--- config.mk ---
export PLATFORM = asap7
export DESIGN_NAME = fetch_sequencer
export DESIGN_NICKNAME = d
export VERILOG_FILES = /design/src/rtl/fetch_sequencer.sv
export SDC_FILE = /design/constraint.sdc
export NUM_CORES = 1
export LEC_CHECK = 0
export BUFFER_PORTS_ARGS = -buffer_cell BUFx4_ASAP7_75t_R
export CELL_PAD_IN_SITES_DETAIL_PLACEMENT = 1
export CELL_PAD_IN_SITES_GLOBAL_PLACEMENT = 1
export CORE_MARGIN = 1.2
export CORE_UTILIZATION = 30
export CORNER = WC
export DETAILED_ROUTE_END_ITERATION = 8
export GPL_TIMING_DRIVEN = 0
export PLACE_DENSITY_LB_ADDON = 0.1
export RECOVER_POWER = 100
export SYNTH_ARGS = -nofsm -noshare
export SYNTH_HDL_FRONTEND = slang
export SYNTH_SLANG_ARGS = --single-unit
--- constraint.sdc ---
# times in ps, capacitances in fF
create_clock -name clk -period 1840 [get_ports clk]
set_input_delay 276 -clock clk [delete_from_list [all_inputs] [get_ports clk]]
set_output_delay 276 -clock clk [all_outputs]
set_load 2 [all_outputs]
--- src/rtl/fetch_sequencer.sv ---
// fetch_sequencer: instruction-fetch sequencer for the MIPS core.
// Owns the PC, runs the imem req/ack handshake, presents one instruction
// at a time to decode and applies branch-unit redirects on consume.
// Optional macro BRANCH_DELAY_SLOT_EN: defers each taken redirect by one
// instruction (the delay slot is fetched first).
module fetch_sequencer #(
    parameter logic [31:0] RESET_PC = 32'h0000_3000
) (
    input  logic        clk,
    input  logic        rst,
    input  logic        stall,
    input  logic        br_taken,
    input  logic [31:0] br_target,
    output logic        imem_req,
    output logic [31:0] imem_addr,
    input  logic        imem_ack,
    input  logic [31:0] imem_rdata,
    output logic        inst_valid,
    output logic [31:0] inst,
    output logic [31:0] inst_pc,
    output logic [31:0] retire_cnt
);

    typedef enum logic [1:0] {
        S_BOOT  = 2'd0,
        S_FETCH = 2'd1,
        S_VALID = 2'd2
    } state_e;

    state_e      state_q, state_d;
    logic [31:0] pc_q, pc_d;
    logic [31:0] inst_q, inst_d;
    logic [31:0] inst_pc_q, inst_pc_d;
    logic [31:0] retire_q, retire_d;
    logic [31:0] tgt_aligned;
    logic        consume;

`ifdef BRANCH_DELAY_SLOT_EN
    logic        pend_valid_q, pend_valid_d;
    logic [31:0] pend_target_q, pend_target_d;
`endif

    // Word-align the redirect target; the low two bits are never used.
    assign tgt_aligned = br_target & 32'hFFFF_FFFC;
    assign consume     = (state_q == S_VALID) && !stall;

    // Outputs come straight from registered state, no input feedthrough.
    assign imem_req   = (state_q == S_FETCH);
    assign imem_addr  = pc_q;
    assign inst_valid = (state_q == S_VALID);
    assign inst       = inst_q;
    assign inst_pc    = inst_pc_q;
    assign retire_cnt = retire_q;

    // State register and datapath flops.
    always_ff @(posedge clk or posedge rst) begin
        if (rst) begin
            state_q   <= S_BOOT;
            pc_q      <= RESET_PC;
            inst_q    <= '0;
            inst_pc_q <= '0;
            retire_q  <= '0;
        end else begin
            state_q   <= state_d;
            pc_q      <= pc_d;
            inst_q    <= inst_d;
            inst_pc_q <= inst_pc_d;
            retire_q  <= retire_d;
        end
    end

`ifdef BRANCH_DELAY_SLOT_EN
    // Pending redirect waiting for the delay slot to be consumed.
    always_ff @(posedge clk or posedge rst) begin
        if (rst) begin
            pend_valid_q  <= 1'b0;
            pend_target_q <= '0;
        end else begin
            pend_valid_q  <= pend_valid_d;
            pend_target_q <= pend_target_d;
        end
    end
`endif

    // Next-state and datapath update; the PC only moves on a consume.
    always_comb begin
        state_d   = state_q;
        pc_d      = pc_q;
        inst_d    = inst_q;
        inst_pc_d = inst_pc_q;
        retire_d  = retire_q;
`ifdef BRANCH_DELAY_SLOT_EN
        pend_valid_d  = pend_valid_q;
        pend_target_d = pend_target_q;
`endif
        case (state_q)
            S_BOOT: begin
                // Any ack seen here belongs to an abandoned request.
                state_d = S_FETCH;
            end
            S_FETCH: begin
                if (imem_ack) begin
                    inst_d    = imem_rdata;
                    inst_pc_d = pc_q;
                    state_d   = S_VALID;
                end
            end
            S_VALID: begin
                if (consume) begin
                    retire_d = retire_q + 32'd1;
                    state_d  = S_FETCH;
`ifdef BRANCH_DELAY_SLOT_EN
                    if (pend_valid_q) begin
                        // Delay slot retired: take the deferred redirect,
                        // ignoring any branch flagged on this instruction.
                        pc_d         = pend_target_q;
                        pend_valid_d = 1'b0;
                    end else if (br_taken) begin
                        pc_d          = pc_q + 32'd4;
                        pend_valid_d  = 1'b1;
                        pend_target_d = tgt_aligned;
                    end else begin
                        pc_d = pc_q + 32'd4;
                    end
`else
                    pc_d = br_taken ? tgt_aligned : (pc_q + 32'd4);
`endif
                end
            end
            default: state_d = S_BOOT;
        endcase
    end

endmodule

After elaboration in Yosys (flattened, before gate mapping) --
Cells that the tools add are included.
Word-level totals: logic and storage cells 21, input port bits 69, output and inout bits 130, register bits 130
Operators by class: multiplexer cells 4, reductions and logical operators 6, $add $sub $neg 2, equal/unequal tests 4
Operators with widths (count):
- 32-bit by 1-bit adder with 32-bit output (second input constant) | 1
- 32-bit by 3-bit adder with 32-bit output (second input constant) | 1
- 32-bit two-way mux | 1
- 2-bit case mux with 3 select lines | 1
- 2-bit AND reduction | 3
- 2-bit two-way mux | 2
- 2-bit by 1-bit != test with 1-bit output (second input constant) | 2
- 2-bit by 1-bit == test with 1-bit output (second input constant) | 1
- 2-bit == test (second input constant) | 1
- 2-bit zero test | 1
- 1-bit logical AND | 1
- 1-bit zero test | 1

Depth between registers and ports, before layout --
Gate-level depths: netlist of the first run.
depth after elaboration 4, mapped depth 9, gate-level depth less buffers 5

Worst setup path before layout of the first run --
Ideal clock, no wire load.
kind input to register, start point input stall, end point register retire_q[25] (netlist: retire_cnt[25]), slack 1202.7 ps, library setup time 34.3 ps, buffers on the path 2, arrival time 603.0 ps, stages 6, data required time 1805.7 ps, cells stage by stage OR5x1 BUFx2 OR4x1 BUFx3 OR5x1 XNOR2x2
On the way: cells in the longest elaborated chain, start to end 3
Ends and longest elaborated chain:
- from (decl) | RTL line 11 | input logic stall,
- 1-bit zero test | RTL line 45 | assign consume = (state_q == S_VALID) && !stall;
- 1-bit logical AND | RTL line 45
- 2-bit AND reduction (no source line)
- to (signal assigned) | RTL line 68 | retire_q <= retire_d;
- to (decl) | RTL line 34 | logic [31:0] retire_q, retire_d;
No other way between the ends. A chain may end at the register's enable or synchronous reset.

Worst setup path in the final report of the first run --
start point register state_q[1], end point output inst_valid
On the way: cells in the longest elaborated chain, start to end 1
Ends and longest elaborated chain:
- from (decl) | RTL line 30 | state_e state_q, state_d;
- from (signal assigned) | RTL line 64 | state_q <= state_d;
- 2-bit == test | RTL line 50 | assign inst_valid = (state_q == S_VALID);
- to (decl) | RTL line 18 | output logic inst_valid,
No other way between the ends.

==> run summary, run 1 <==
Power spread over the standard cell area amounts to 2600 nW/um^2. The leakage power total came out at 1300 nW. The synthesized area is 96.9 sq um. The final standard cell area without fillers came out at 131 sq um. Setup repair after global routing left no endpoint under its margin. The number of global-route vias before repair was 7053. The portion of the clock cycle consumed by the worst path in the final layout is 38.2%. Compared with the post-synthesis result, the final layout area differs by 35.0%. The number of DRC markers in iteration 0 is 129. Summing over every cut layer, the via total after detailed routing is 7529.

The startpoint type of the worst setup path is a register. The number of distinct library cell variants in the gate-level netlist after synthesis came out at 38. Across the run, the number of max-cap violations was 0. TritonCTS built the clock tree. The maximum number of pins on one net before global-route repair is 36. The path type of the worst min-delay path is reg -> reg. The final hold violation count is 0. The number of vias per cell after detailed routing came out at 6.39. The final reports fail on max-slew violations. The clock drives 126 sinks. The data required time of the critical path is 1564 ps. Row generation in the floorplan step produced 66 rows.

Clock-pin slew was measured on the worst setup and hold paths at 23 ps. The top-area cell type share of the netlist area is 49.3%. The most numerous cell in the Yosys netlist is INVx1_ASAP7_75t_R. The final estimated routing congestion in global placement is 0.545. By count the netlist is led by INVx1_ASAP7_75t_R, DFFASRHQNx1_ASAP7_75t_R, OA21x2_ASAP7_75t_R. The number of gates resized after CTS is 0. The flow ran to the end, but the final reports show violations. The clock latency at the later pin of the worst-skew pair is 127 ps. The highest achievable clock rate is 1420 MHz. The total power came out at 340 uW. The initial utilization of the core area, before any placement, comes to 30.3%. The placeable core region is 319 sq um. By area, the combinational part of the netlist is dominated by simple AND/OR/NAND/NOR gates.

The time the final worst path needs with I/O delays and setup is 702 ps. From left edge to right edge, the die measures 20.4 um. The most instantiated flip-flop cell in the synthesis netlist is DFFASRHQNx1_ASAP7_75t_R. The number of antenna cells inserted is 0. The die extent in y came out at 20.4 um. The H-tree was split into 4 levels. At the end of the flow, the number of nets in the layout was 1102. The worst-case clock skew is 8.62 ps.

The global-route wire length before repair is 4.04 mm. For this run, design rule violations remaining after detail routing come to 0. The maximum buffer depth of the clock tree is 2.

The xor and xnor area share after synthesis is 4.65%. Counting the fill cells in the layout gives 2053. Summed over all layers, the global routing overflow is 0. The number of setup violations in the final report came out at 0.

Dividing the detail-routed wire length by the instance count gives 2.28 um. The fraction of final layout cells with drive strength greater than 1 came out at 42.5%. Walking the worst path, the cells encountered are INVx1 -> AND2x2 -> BUFx2 -> BUFx4. The total wirelength of the detailed-routed design came out at 2.69 mm. The placed wire-length estimate after detailed placement came out at 2.04 mm. The gate count of the mapped netlist is 691. The maximum vdd drop is 0.608 mV.

The first TritonRoute pass finished after 3 iterations. The biggest cell delay along the critical path is 120 ps. The post-synthesis compound-gate area fraction came out at 16.2%.

The remaining antenna violation count came out at 0. The worst pin sits at a relative slew slack of -40.5%. The endpoint class of the critical path is an output pin.

Summing the areas of all and, or, nand and nor instances in the mapped netlist gives 19.1% of the synthesized area. The number of buffers added by the clock tree synthesis step is 17. The die outline area is 415 sq um.

The async set-reset flop share out of synthesis came out at 100%. The register bit total from synthesis came out at 126. Global routing used 7.90% of the available tracks.

The total count of max-transition violations in the final report is 36. The standard cell area after detailed placement is 127 sq um. Post-CTS timing repair inserted 0 buffers for setup. The slew at the pin closest to its max-slew limit is 450 ps. On the critical path, the stage with the largest delay is an instance of DFFASRHQNx1_ASAP7_75t_R. After synthesis, the mean cell area works out to 0.140 sq um. The cell sitting at the root of the clock tree is a BUFx4_ASAP7_75t_R. The smallest setup slack after layout is 1138 ps. For this run, the number of Yosys warnings is 1. The cell type with the largest total area after synthesis is DFFASRHQNx1_ASAP7_75t_R. The number of hold buffers added after CTS was 0. Of all nets on the critical path, the largest fanout is 10. The sequential fraction of the synthesis area is 49.3%. The setup TNS after final layout is 0 ps.

The worst setup path is of the reg -> out kind. STA puts the critical path data arrival time at 426 ps. The post-place setup slack is 1144 ps. The number of placed I/O pins is 199.

The adder-cell area share of the yosys netlist is 0%. After synthesis, the cell types taking the most area are DFFASRHQNx1_ASAP7_75t_R, OA21x2_ASAP7_75t_R, INVx1_ASAP7_75t_R, XNOR2x2_ASAP7_75t_R, BUFx2_ASAP7_75t_R. During placement, the flow inserted port buffers numbering 192.
==> cell type report <==
type / instances / area, sq um / share of cell area (%)
Buffer: 53 / 3.94 / 3.01
Clock buffer: 21 / 4.10 / 3.13
Sequential cell: 126 / 47.8 / 36.5
Timing Repair Buffer: 195 / 19.8 / 15.1
Multi-Input combinational cell: 371 / 38.6 / 29.5
Tap cell: 132 / 3.85 / 2.94
Inverter: 139 / 6.08 / 4.65
Tie cell: 130 / 5.69 / 4.35
Clock inverter: 11 / 0.991 / 0.758
==> where the power goes <==
| group | switching, mW | internal, mW |
|---|---|---|
| combinational | 0.0697 | 0.0838 |
| sequential | 0.0188 | 0.0997 |
| clock | 0.0284 | 0.0384 |
==> per-layer routing <==
layer | vias to the layer above | track usage, % | wire [um] | part of all wire (%)
M1 | 2806 | - | - | -
M2 | 4232 | 18.2 | 1120 | 42
M3 | 376 | 14.9 | 1220 | 45
M4 | 115 | 3.15 | 215 | 8.0
M5 | 0 | 2.59 | 128 | 4.8
M6 | 0 | 0 | 0 | 0
M7 | - | 0 | 0 | 0
==> state kept, by name, indices dropped and copies added, names as in the netlist <==
name        count
imem_addr      30
retire_cnt     32
inst_pc        30
inst           32
state_q         2
==> critical path, delay by kind of cell (launching register included) <==
kind,cells,cell delay [ps]
buffers and inverters,3,138
and+or+nand+nor,1,40
DFF,1,120
==> layout by cell type, fill, tap and decap left out, types with 4 or more instances in the layout <==
cell,synthesis,routed
BUFx4_ASAP7_75t_R,0,193
INVx1_ASAP7_75t_R,138,139
DFFASRHQNx1_ASAP7_75t_R,126,126
TIEHIx1_ASAP7_75t_R,1,126
OA21x2_ASAP7_75t_R,74,74
BUFx2_ASAP7_75t_R,47,55
OR2x2_ASAP7_75t_R,38,38
OR3x1_ASAP7_75t_R,36,36
NAND2x1_ASAP7_75t_R,34,34
XNOR2x2_ASAP7_75t_R,27,27
AO21x1_ASAP7_75t_R,22,22
AO32x1_ASAP7_75t_R,20,20
OR4x1_ASAP7_75t_R,19,19
BUFx10_ASAP7_75t_R,0,17
AND2x2_ASAP7_75t_R,15,15
OR5x1_ASAP7_75t_R,14,14
NOR2x1_ASAP7_75t_R,14,14
AND3x1_ASAP7_75t_R,13,13
OAI21x1_ASAP7_75t_R,8,8
INVx4_ASAP7_75t_R,0,8
OA211x2_ASAP7_75t_R,5,5
AO22x1_ASAP7_75t_R,4,4
TIELOx1_ASAP7_75t_R,1,4
==> through the flow <==
stage	utilization [%]	hold slack, ps	cells
floorplan	-	95.8	819
global placement	39.4	101	1143
detailed placement	39.7	104	1146
CTS	41.3	104	1178
global route	41.0	108	1178
finish	41.0	102	1178
==> final timing paths <==
path | slack (ps) | startpoint | depth (start not counted) | end
max | 1138 | state_q[1] | 4 | inst_valid
max in group asynchronous | 1139 | rst | 4 | inst_pc[21]
min in group asynchronous | 286 | rst | 2 | inst[20]
max reg2reg | 1281 | imem_addr[6] | 9 | imem_addr[22]
min | 102 | retire_cnt[31] | 2 | retire_cnt[31]
min reg2reg | 102 | retire_cnt[31] | 2 | retire_cnt[31]
==> kinds of logic (layout without fill, tap and decap cells) <==
group,after synthesis,after routing
compound gates,146,146
other cells,2,130
buf+inv,192,419
simple gates,197,197
xor+xnor,28,28
flops,126,126
Note: power is estimated with default switching activity, not from simulation.
==> run 2: changes to the inputs <==
- clock period: 1840 -> 720 ps (I/O delays scaled with it)
==> run 2 against run 1 <==
  * The flow still finishes with violations (max-slew violations)
  * Die area stayed put
  * Largest cell class unchanged
  * Critical endpoint is now imem_addr[22]
  * Design area hardly changed
  * Worst setup slack lost 990 ps
  * Power rose to 2.6 times the previous value
  * Critical path type is now reg -> reg
  * Global-route usage about the same
==> run summary, run 2 (synthesis results as in run 1) <==
The run finished, with violations left. The checks that failed: max-slew violations. STA classifies the critical path endpoint as a register.

The leakage power total is 1300 nW (+0.15%). The root buffer cell chosen for the clock tree is BUFx4_ASAP7_75t_R. The fraction of final layout cells with drive strength greater than 1 is 42.5% (-0.055 points).

The maximum buffer depth of the clock tree came to 2 (unchanged). The total count of max-transition violations in the final report came out at 106 (+190%). The amount of wire on M4 after detailed routing came out at 203 um (-5.6%).

The effective utilization at floorplan came out at 30.3% (unchanged). The number of clock sinks is 126 (unchanged). The worst path uses 79.3% of the clock period. The final hold violation count is 0 (unchanged). The number of buffers added by the clock tree synthesis step came out at 17 (unchanged).

The placeable core region came out at 319 sq um (unchanged). The routed wire length per instance came out at 2.28 um (about the same). The number of cells traversed by the worst hold path came to 3 (+1). The path with the worst hold slack has its endpoint at imem_addr[24]. The hold buffer count at cts is 0 (unchanged). TritonCTS built the clock tree. The worst register-to-register path begins at imem_addr[6]. Leaving out fill and tap cells, the most frequent cell in the layout is BUFx4_ASAP7_75t_R. The setup TNS after final layout came to 0 ps (unchanged). The flop-to-flop setup slack is 149 ps (-1132 ps). The global-route wire length before repair came out at 4.07 mm (+0.69%). The number of antenna cells inserted is 0 (unchanged). Setup repair after global routing left no endpoint under its margin.

The critical path's top delay family is simple AND/OR/NAND/NOR gates. The time the final worst path needs with I/O delays and setup came out at 571 ps. The number of setup violations in the final report came to 0 (unchanged). The leftover overflow at the end of global routing is 0 (unchanged). The total power is 872 uW (+160%). The number of remaining DRC errors was 0 (unchanged). The max-cap check violation count came out at 0 (unchanged). The arrival time at the worst endpoint came out at 686 ps (+260 ps). The biggest cell delay along the critical path is 86 ps (-34 ps). The sum of M3 wire segment lengths after detailed routing came out at 1.22 mm (-0.16%).

The relative slew slack is -18.4% (+22 points). The detailed-routing wirelength on M2 came out at 1.15 mm (+1.9%). The buffering stage count on the worst path with inverters included came out at 4 (+1). The library cell contributing the largest single delay on the critical path is DFFASRHQNx1_ASAP7_75t_R.

The maximum vdd drop is 1.56 mV (+160%). The buffers inserted during post-CTS setup optimization was 0 (unchanged). The min-delay analysis places its worst path in the category in -> reg.

Based on the critical path, the design can be clocked at up to 1750 MHz. The aggregate global-route resource usage came out at 7.91% (+0.015 points). The vias after detailed routing was 7577 (+0.64%). The remaining antenna violation count is 0 (unchanged). The maximum number of pins on one net before global-route repair is 53 (+47%). The worst-case clock skew was 8.37 ps (-0.249 ps). The area growth from synthesis to final layout came out at 35.0% (about the same). The final standard cell area without fillers is 131 sq um (about the same). The worst setup path is launched from a register.

In this run the critical register-to-register path is captured at imem_addr[22]. The number of global-route vias before repair was 7136 (+1.2%). The number of H-tree levels is 4 (unchanged). The number of cells traversed by the worst register-to-register path is 9 (unchanged). Walking the worst path, the cells encountered are BUFx2 -> OR5x1 -> BUFx2 -> OR2x4 -> BUFx2 -> OR4x1 -> OR3x1 -> OA211x2 -> BUFx4.

The number of gates resized after CTS is 0 (unchanged). The classification of the worst setup path is reg -> reg. The total wirelength of the detailed-routed design came out at 2.69 mm (about the same). The die outline area came out at 415 sq um (unchanged). The number of placed I/O pins is 199 (unchanged). The final estimated routing congestion in global placement came out at 0.548 (+0.44%). The count of TritonRoute iterations in the first routing pass is 3 (unchanged). The die extent in y is 20.4 um (unchanged). The clock latency at the later pin of the worst-skew pair came out at 126 ps (about the same). In the layout the commonest cells are BUFx4_ASAP7_75t_R, INVx1_ASAP7_75t_R, DFFASRHQNx1_ASAP7_75t_R, TIEHIx1_ASAP7_75t_R, OA21x2_ASAP7_75t_R.

The origin of the worst min-delay path is br_target[24]. The cell occurring most often along the worst timing path is BUFx2_ASAP7_75t_R. The biggest fanout along the worst timing path is 9 (-1).

The number of buffer cells added on primary ports is 192 (unchanged). The number of DRC markers in iteration 0 came out at 192 (+49%). The width of the die is 20.4 um (unchanged). The cell row count is 66 (unchanged). The placed wire-length estimate after detailed placement came out at 2.02 mm (-1.2%). The power density normalized to cell area was 6660 nW/um^2 (+160%). The clock-pin slew of the registers on the worst-case setup and hold paths came out at 24 ps (about the same). The net count of the finished layout is 1101 (-0.091%).

The critical path starts at imem_addr[6]. The standard cell area after detailed placement came to 127 sq um (about the same). The number of vias per cell after detailed routing came to 6.44 (+0.72%). The slew at the pin closest to its max-slew limit came out at 379 ps (-70.7 ps). The data required time of the critical path came out at 836 ps (-728 ps).
## run 2: cell types whose count changed in the layout (fill, tap and decap cells not counted), sizes merged
cell | previous run | this run
INV | 150 | 149
## run 2: routing by layer
layer / share of wire, % / track usage (%)
M7: 0 / 0
M6: 0 / 0
M5: 4.4 / 2.49
M4: 7.6 / 2.69
M3: 45 / 15.1
M2: 43 / 18.6
## run 2: how the worst max path moves through the flow
| stage | endpoint | cells after the start |
|---|---|---|
| final | imem_addr[22] | 9 |
| after global routing | imem_addr[22] | 9 |
| after CTS | inst_valid | 4 |
| after detailed placement | retire_cnt[23] | 7 |
| after global placement | imem_addr[13] | 2 |
| after floorplan | retire_cnt[30] | 6 |
## run 2: tightest hold or removal path, cell delays in order
cell,delay (ps)
BUFx4_ASAP7_75t_R,35
AOI22x1_ASAP7_75t_R,16
OAI22x1_ASAP7_75t_R,13
## run 2: cell type report
cell class / count / area [sq um]
Inverter: 139 / 6.08
Clock inverter: 10 / 0.919
Clock buffer: 22 / 4.33
Buffer: 53 / 3.89
Fill cell: 2022 / 189
Multi-Input combinational cell: 371 / 38.6
Timing Repair Buffer: 194 / 19.7
Tie cell: 130 / 5.69
Tap cell: 132 / 3.85
Sequential cell: 126 / 47.8
## run 2: through the flow
stage / util (%) / setup slack [ps] / hold slack [ps] / cells
after floorplan: - / 218 / 95.8 / 819
after global placement: 39.4 / 32.9 / 100 / 1143
after detailed placement: 39.7 / 190 / 102 / 1145
after CTS: 41.4 / 180 / 6.47 / 1177
after global routing: 41.0 / 134 / 16.2 / 1177
final: 41.0 / 149 / 22.7 / 1177
## run 2: power by group
| group | total, mW | switching, mW | internal, mW |
|---|---|---|---|
| combinational | 0.392 | 0.178 | 0.214 |
| clock | 0.176 | 0.0729 | 0.103 |
| sequential | 0.303 | 0.0483 | 0.255 |
==> run 3: changes to the inputs <==
- clock period: 720 -> 585 ps (I/O delays scaled with it)
==> run 3 against run 2 <==
  * The run still ends with max-slew violations unresolved
  * Register-to-register slack got worse by 110 ps
  * Worst hold slack lost 14 ps
  * Clock power increased by 23%
==> run summary, run 3 (synthesis results as in run 1) <==
The relative slew slack is -19.4% (-0.98 points). The number of buffer cells added on primary ports was 192 (unchanged). The number of antenna cells inserted is 0 (unchanged). The hold buffer count at cts came out at 2 (+2).

The combinational share of power is 45.0% (about the same). The detailed-routing wirelength on M2 is 1.13 mm (-1.0%). The remaining antenna violation count came to 0 (unchanged). The number of remaining DRC errors came out at 0 (unchanged).

The number of H-tree levels came to 4 (unchanged). The buffering stage count on the worst path with inverters included came out at 3 (-1). The number of cells traversed by the worst hold path came out at 3 (unchanged). The number of placed I/O pins is 199 (unchanged). The die outline area is 415 sq um (unchanged).

TritonCTS built the clock tree. The number of global-route vias before repair is 7146 (+0.14%). The clock network fraction of total power was 20.2% (about the same). The count of TritonRoute iterations in the first routing pass came out at 4 (+1). The total net switching power is 368 uW (+23%). The worst register-to-register path begins at state_q[0]. The total internal power is 704 uW (+23%). The final estimated routing congestion in global placement came out at 0.548 (unchanged).

The total wirelength of the detailed-routed design is 2.69 mm (about the same). Relative to the synthesized area, the layout overhead comes to 35.5%. Walking the worst path, the cells encountered are INVx1 -> OR5x1 -> BUFx2 -> OR4x1 -> BUFx2 -> OR5x1 -> XNOR2x2.

The critical path's top delay family is simple AND/OR/NAND/NOR gates. STA classifies the critical path endpoint as a register. The number of vias per cell after detailed routing is 6.43 (-0.19%). The buffers inserted during post-CTS setup optimization is 0 (unchanged). The portion of the clock cycle consumed by the worst path in the final layout came to 92.9% (+14 points). Setup repair after global routing left no endpoint under its margin. The root buffer cell chosen for the clock tree is BUFx4_ASAP7_75t_R.

The arrival time at the worst endpoint is 635 ps (-51 ps). The die extent in y is 20.4 um (unchanged). The time the final worst path needs with I/O delays and setup is 543 ps (-27.4 ps). The number of cells traversed by the worst register-to-register path was 7 (-2). The sequential fraction of design power came to 34.8% (about the same).

The top cell types in the final layout, fill and taps aside, are BUFx4_ASAP7_75t_R, INVx1_ASAP7_75t_R, DFFASRHQNx1_ASAP7_75t_R, TIEHIx1_ASAP7_75t_R, OA21x2_ASAP7_75t_R. The number of buffers added by the clock tree synthesis step came out at 17 (unchanged). The worst hold path begins at br_target[6].

The number of setup violations in the final report came out at 0 (unchanged). The data required time of the critical path is 677 ps (-159 ps). The number of gates resized after CTS is 0 (unchanged). The leftover overflow at the end of global routing is 0 (unchanged). The biggest fanout along the worst timing path was 10 (+1). The run finished, with violations left. The max-cap check violation count came to 0 (unchanged). The slew at the pin closest to its max-slew limit is 382 ps (+3.14 ps).

The final hold violation count is 0 (unchanged). STA classifies the critical path startpoint as a register. The worst-case clock skew came to 8.25 ps (-0.125 ps). The fraction of final layout cells with drive strength greater than 1 came to 42.7% (+0.16 points).

The width of the die came out at 20.4 um (unchanged). The net switching share of the total power came to 34.3% (about the same). The routed wire length per instance came to 2.28 um (-0.33%). The flop-to-flop setup slack is 42 ps (-108 ps).

The number of DRC markers in iteration 0 is 180 (-6.3%). The effective utilization at floorplan came out at 30.3% (unchanged). The highest achievable clock rate came out at 1840 MHz (+5.0%). The total count of max-transition violations in the final report is 106 (unchanged). The vias after detailed routing is 7582 (+0.066%).

The clock-pin slew of the registers on the worst-case setup and hold paths came out at 23 ps (about the same). The net count of the finished layout is 1104 (+0.27%). The maximum vdd drop came out at 1.91 mV (+23%). The total power is 1.07 mW (+23%). In this run the critical register-to-register path is captured at retire_cnt[23]. The cell row count is 66 (unchanged).

The global-route wire length before repair came out at 4.08 mm (about the same). The placeable core region came out at 319 sq um (unchanged). The amount of wire on M4 after detailed routing is 209 um (+3.0%). The path type of the worst min-delay path is in -> reg. The power density normalized to cell area came to 8170 nW/um^2 (+23%). The biggest cell delay along the critical path is 110 ps (+24 ps).

The library cell used most frequently in the layout, excluding fill and tap cells, is BUFx4_ASAP7_75t_R. The clock latency at the later pin of the worst-skew pair is 125 ps (about the same). For this design, the slowest cell found on the critical path is DFFASRHQNx1_ASAP7_75t_R. The depth of the critical timing path with buffers and inverters included came out at 7 (-2). The number of clock sinks came to 126 (unchanged). The final reports fail on max-slew violations. The aggregate global-route resource usage is 7.92% (about the same). The worst-case hold slack was 8.46 ps (-14.2 ps).

The maximum buffer depth of the clock tree is 2 (unchanged). The top routing layer in use is M5. The leakage power total is 1320 nW (+0.90%). The worst setup path is of the reg -> reg kind. The placed wire-length estimate after detailed placement came out at 2.02 mm (unchanged). The sum of M3 wire segment lengths after detailed routing is 1.22 mm (+0.16%). The path with the worst hold slack has its endpoint at imem_addr[6].

The maximum number of pins on one net before global-route repair is 53 (unchanged).
## run 3: cell types whose count changed in the layout (fill, tap and decap cells not counted), sizes merged
cell | previous run | this run
BUF | 269 | 272
## run 3: layer usage
metal | vias up | GRT usage [%]
M7 | - | 0
M6 | 0 | 0
M5 | 0 | 2.49
M4 | 116 | 2.69
M3 | 397 | 15.1
M2 | 4259 | 18.6
M1 | 2810 | -
## run 3: worst max-delay path by stage
| stage | startpoint | to | slack [ps] |
|---|---|---|---|
| after global placement | rst | imem_addr[13] | -82 |
| final | state_q[0] | retire_cnt[23] | 42 |
| after global routing | state_q[0] | retire_cnt[23] | 25 |
| after detailed placement | retire_cnt[2] | retire_cnt[30] | 56 |
| after CTS | retire_cnt[2] | retire_cnt[30] | 51 |
| after floorplan | retire_cnt[3] | retire_cnt[30] | 83 |
## run 3: cell type report
| cell class | instances | area [sq um] |
|---|---|---|
| sequential | 126 | 47.8 |
| buffer | 53 | 4.13 |
| multi-input combinational | 371 | 38.6 |
| fill | 2023 | 188 |
| tap | 132 | 3.85 |
| timing repair buffer | 197 | 20.0 |
| tie | 130 | 5.69 |
| inverter | 139 | 6.08 |
| clock inverter | 10 | 0.919 |
| clock buffer | 22 | 4.33 |
## run 3: tightest hold or removal path: cells and delay by family
family	cells	cell delay (ps)
buffers and inverters	1	34
AOI/OAI and AO/OA	2	32
## run 3: stage by stage
step | worst slack [ps] | cell area, sq um | setup TNS, ps | instances | utilization [%]
floorplan | 83.0 | 103 | 0 | 819 | -
global placement | -81.8 | 126 | -163 | 1143 | 39.4
detailed placement | 55.8 | 127 | 0 | 1145 | 39.7
global route | 25.3 | 131 | 0 | 1180 | 41.1
finish | 41.8 | 131 | 0 | 1180 | 41.1
CTS | 50.6 | 132 | 0 | 1179 | 41.4
## run 3: power groups by stage
stage	Combinational, mW	Sequential [mW]	Clock [mW]
floorplan	0.303	0.367	0
global placement	0.491	0.379	0
detailed placement	0.492	0.378	0
CTS	0.495	0.374	0.221
global route	0.513	0.380	0.229
finish	0.483	0.373	0.217
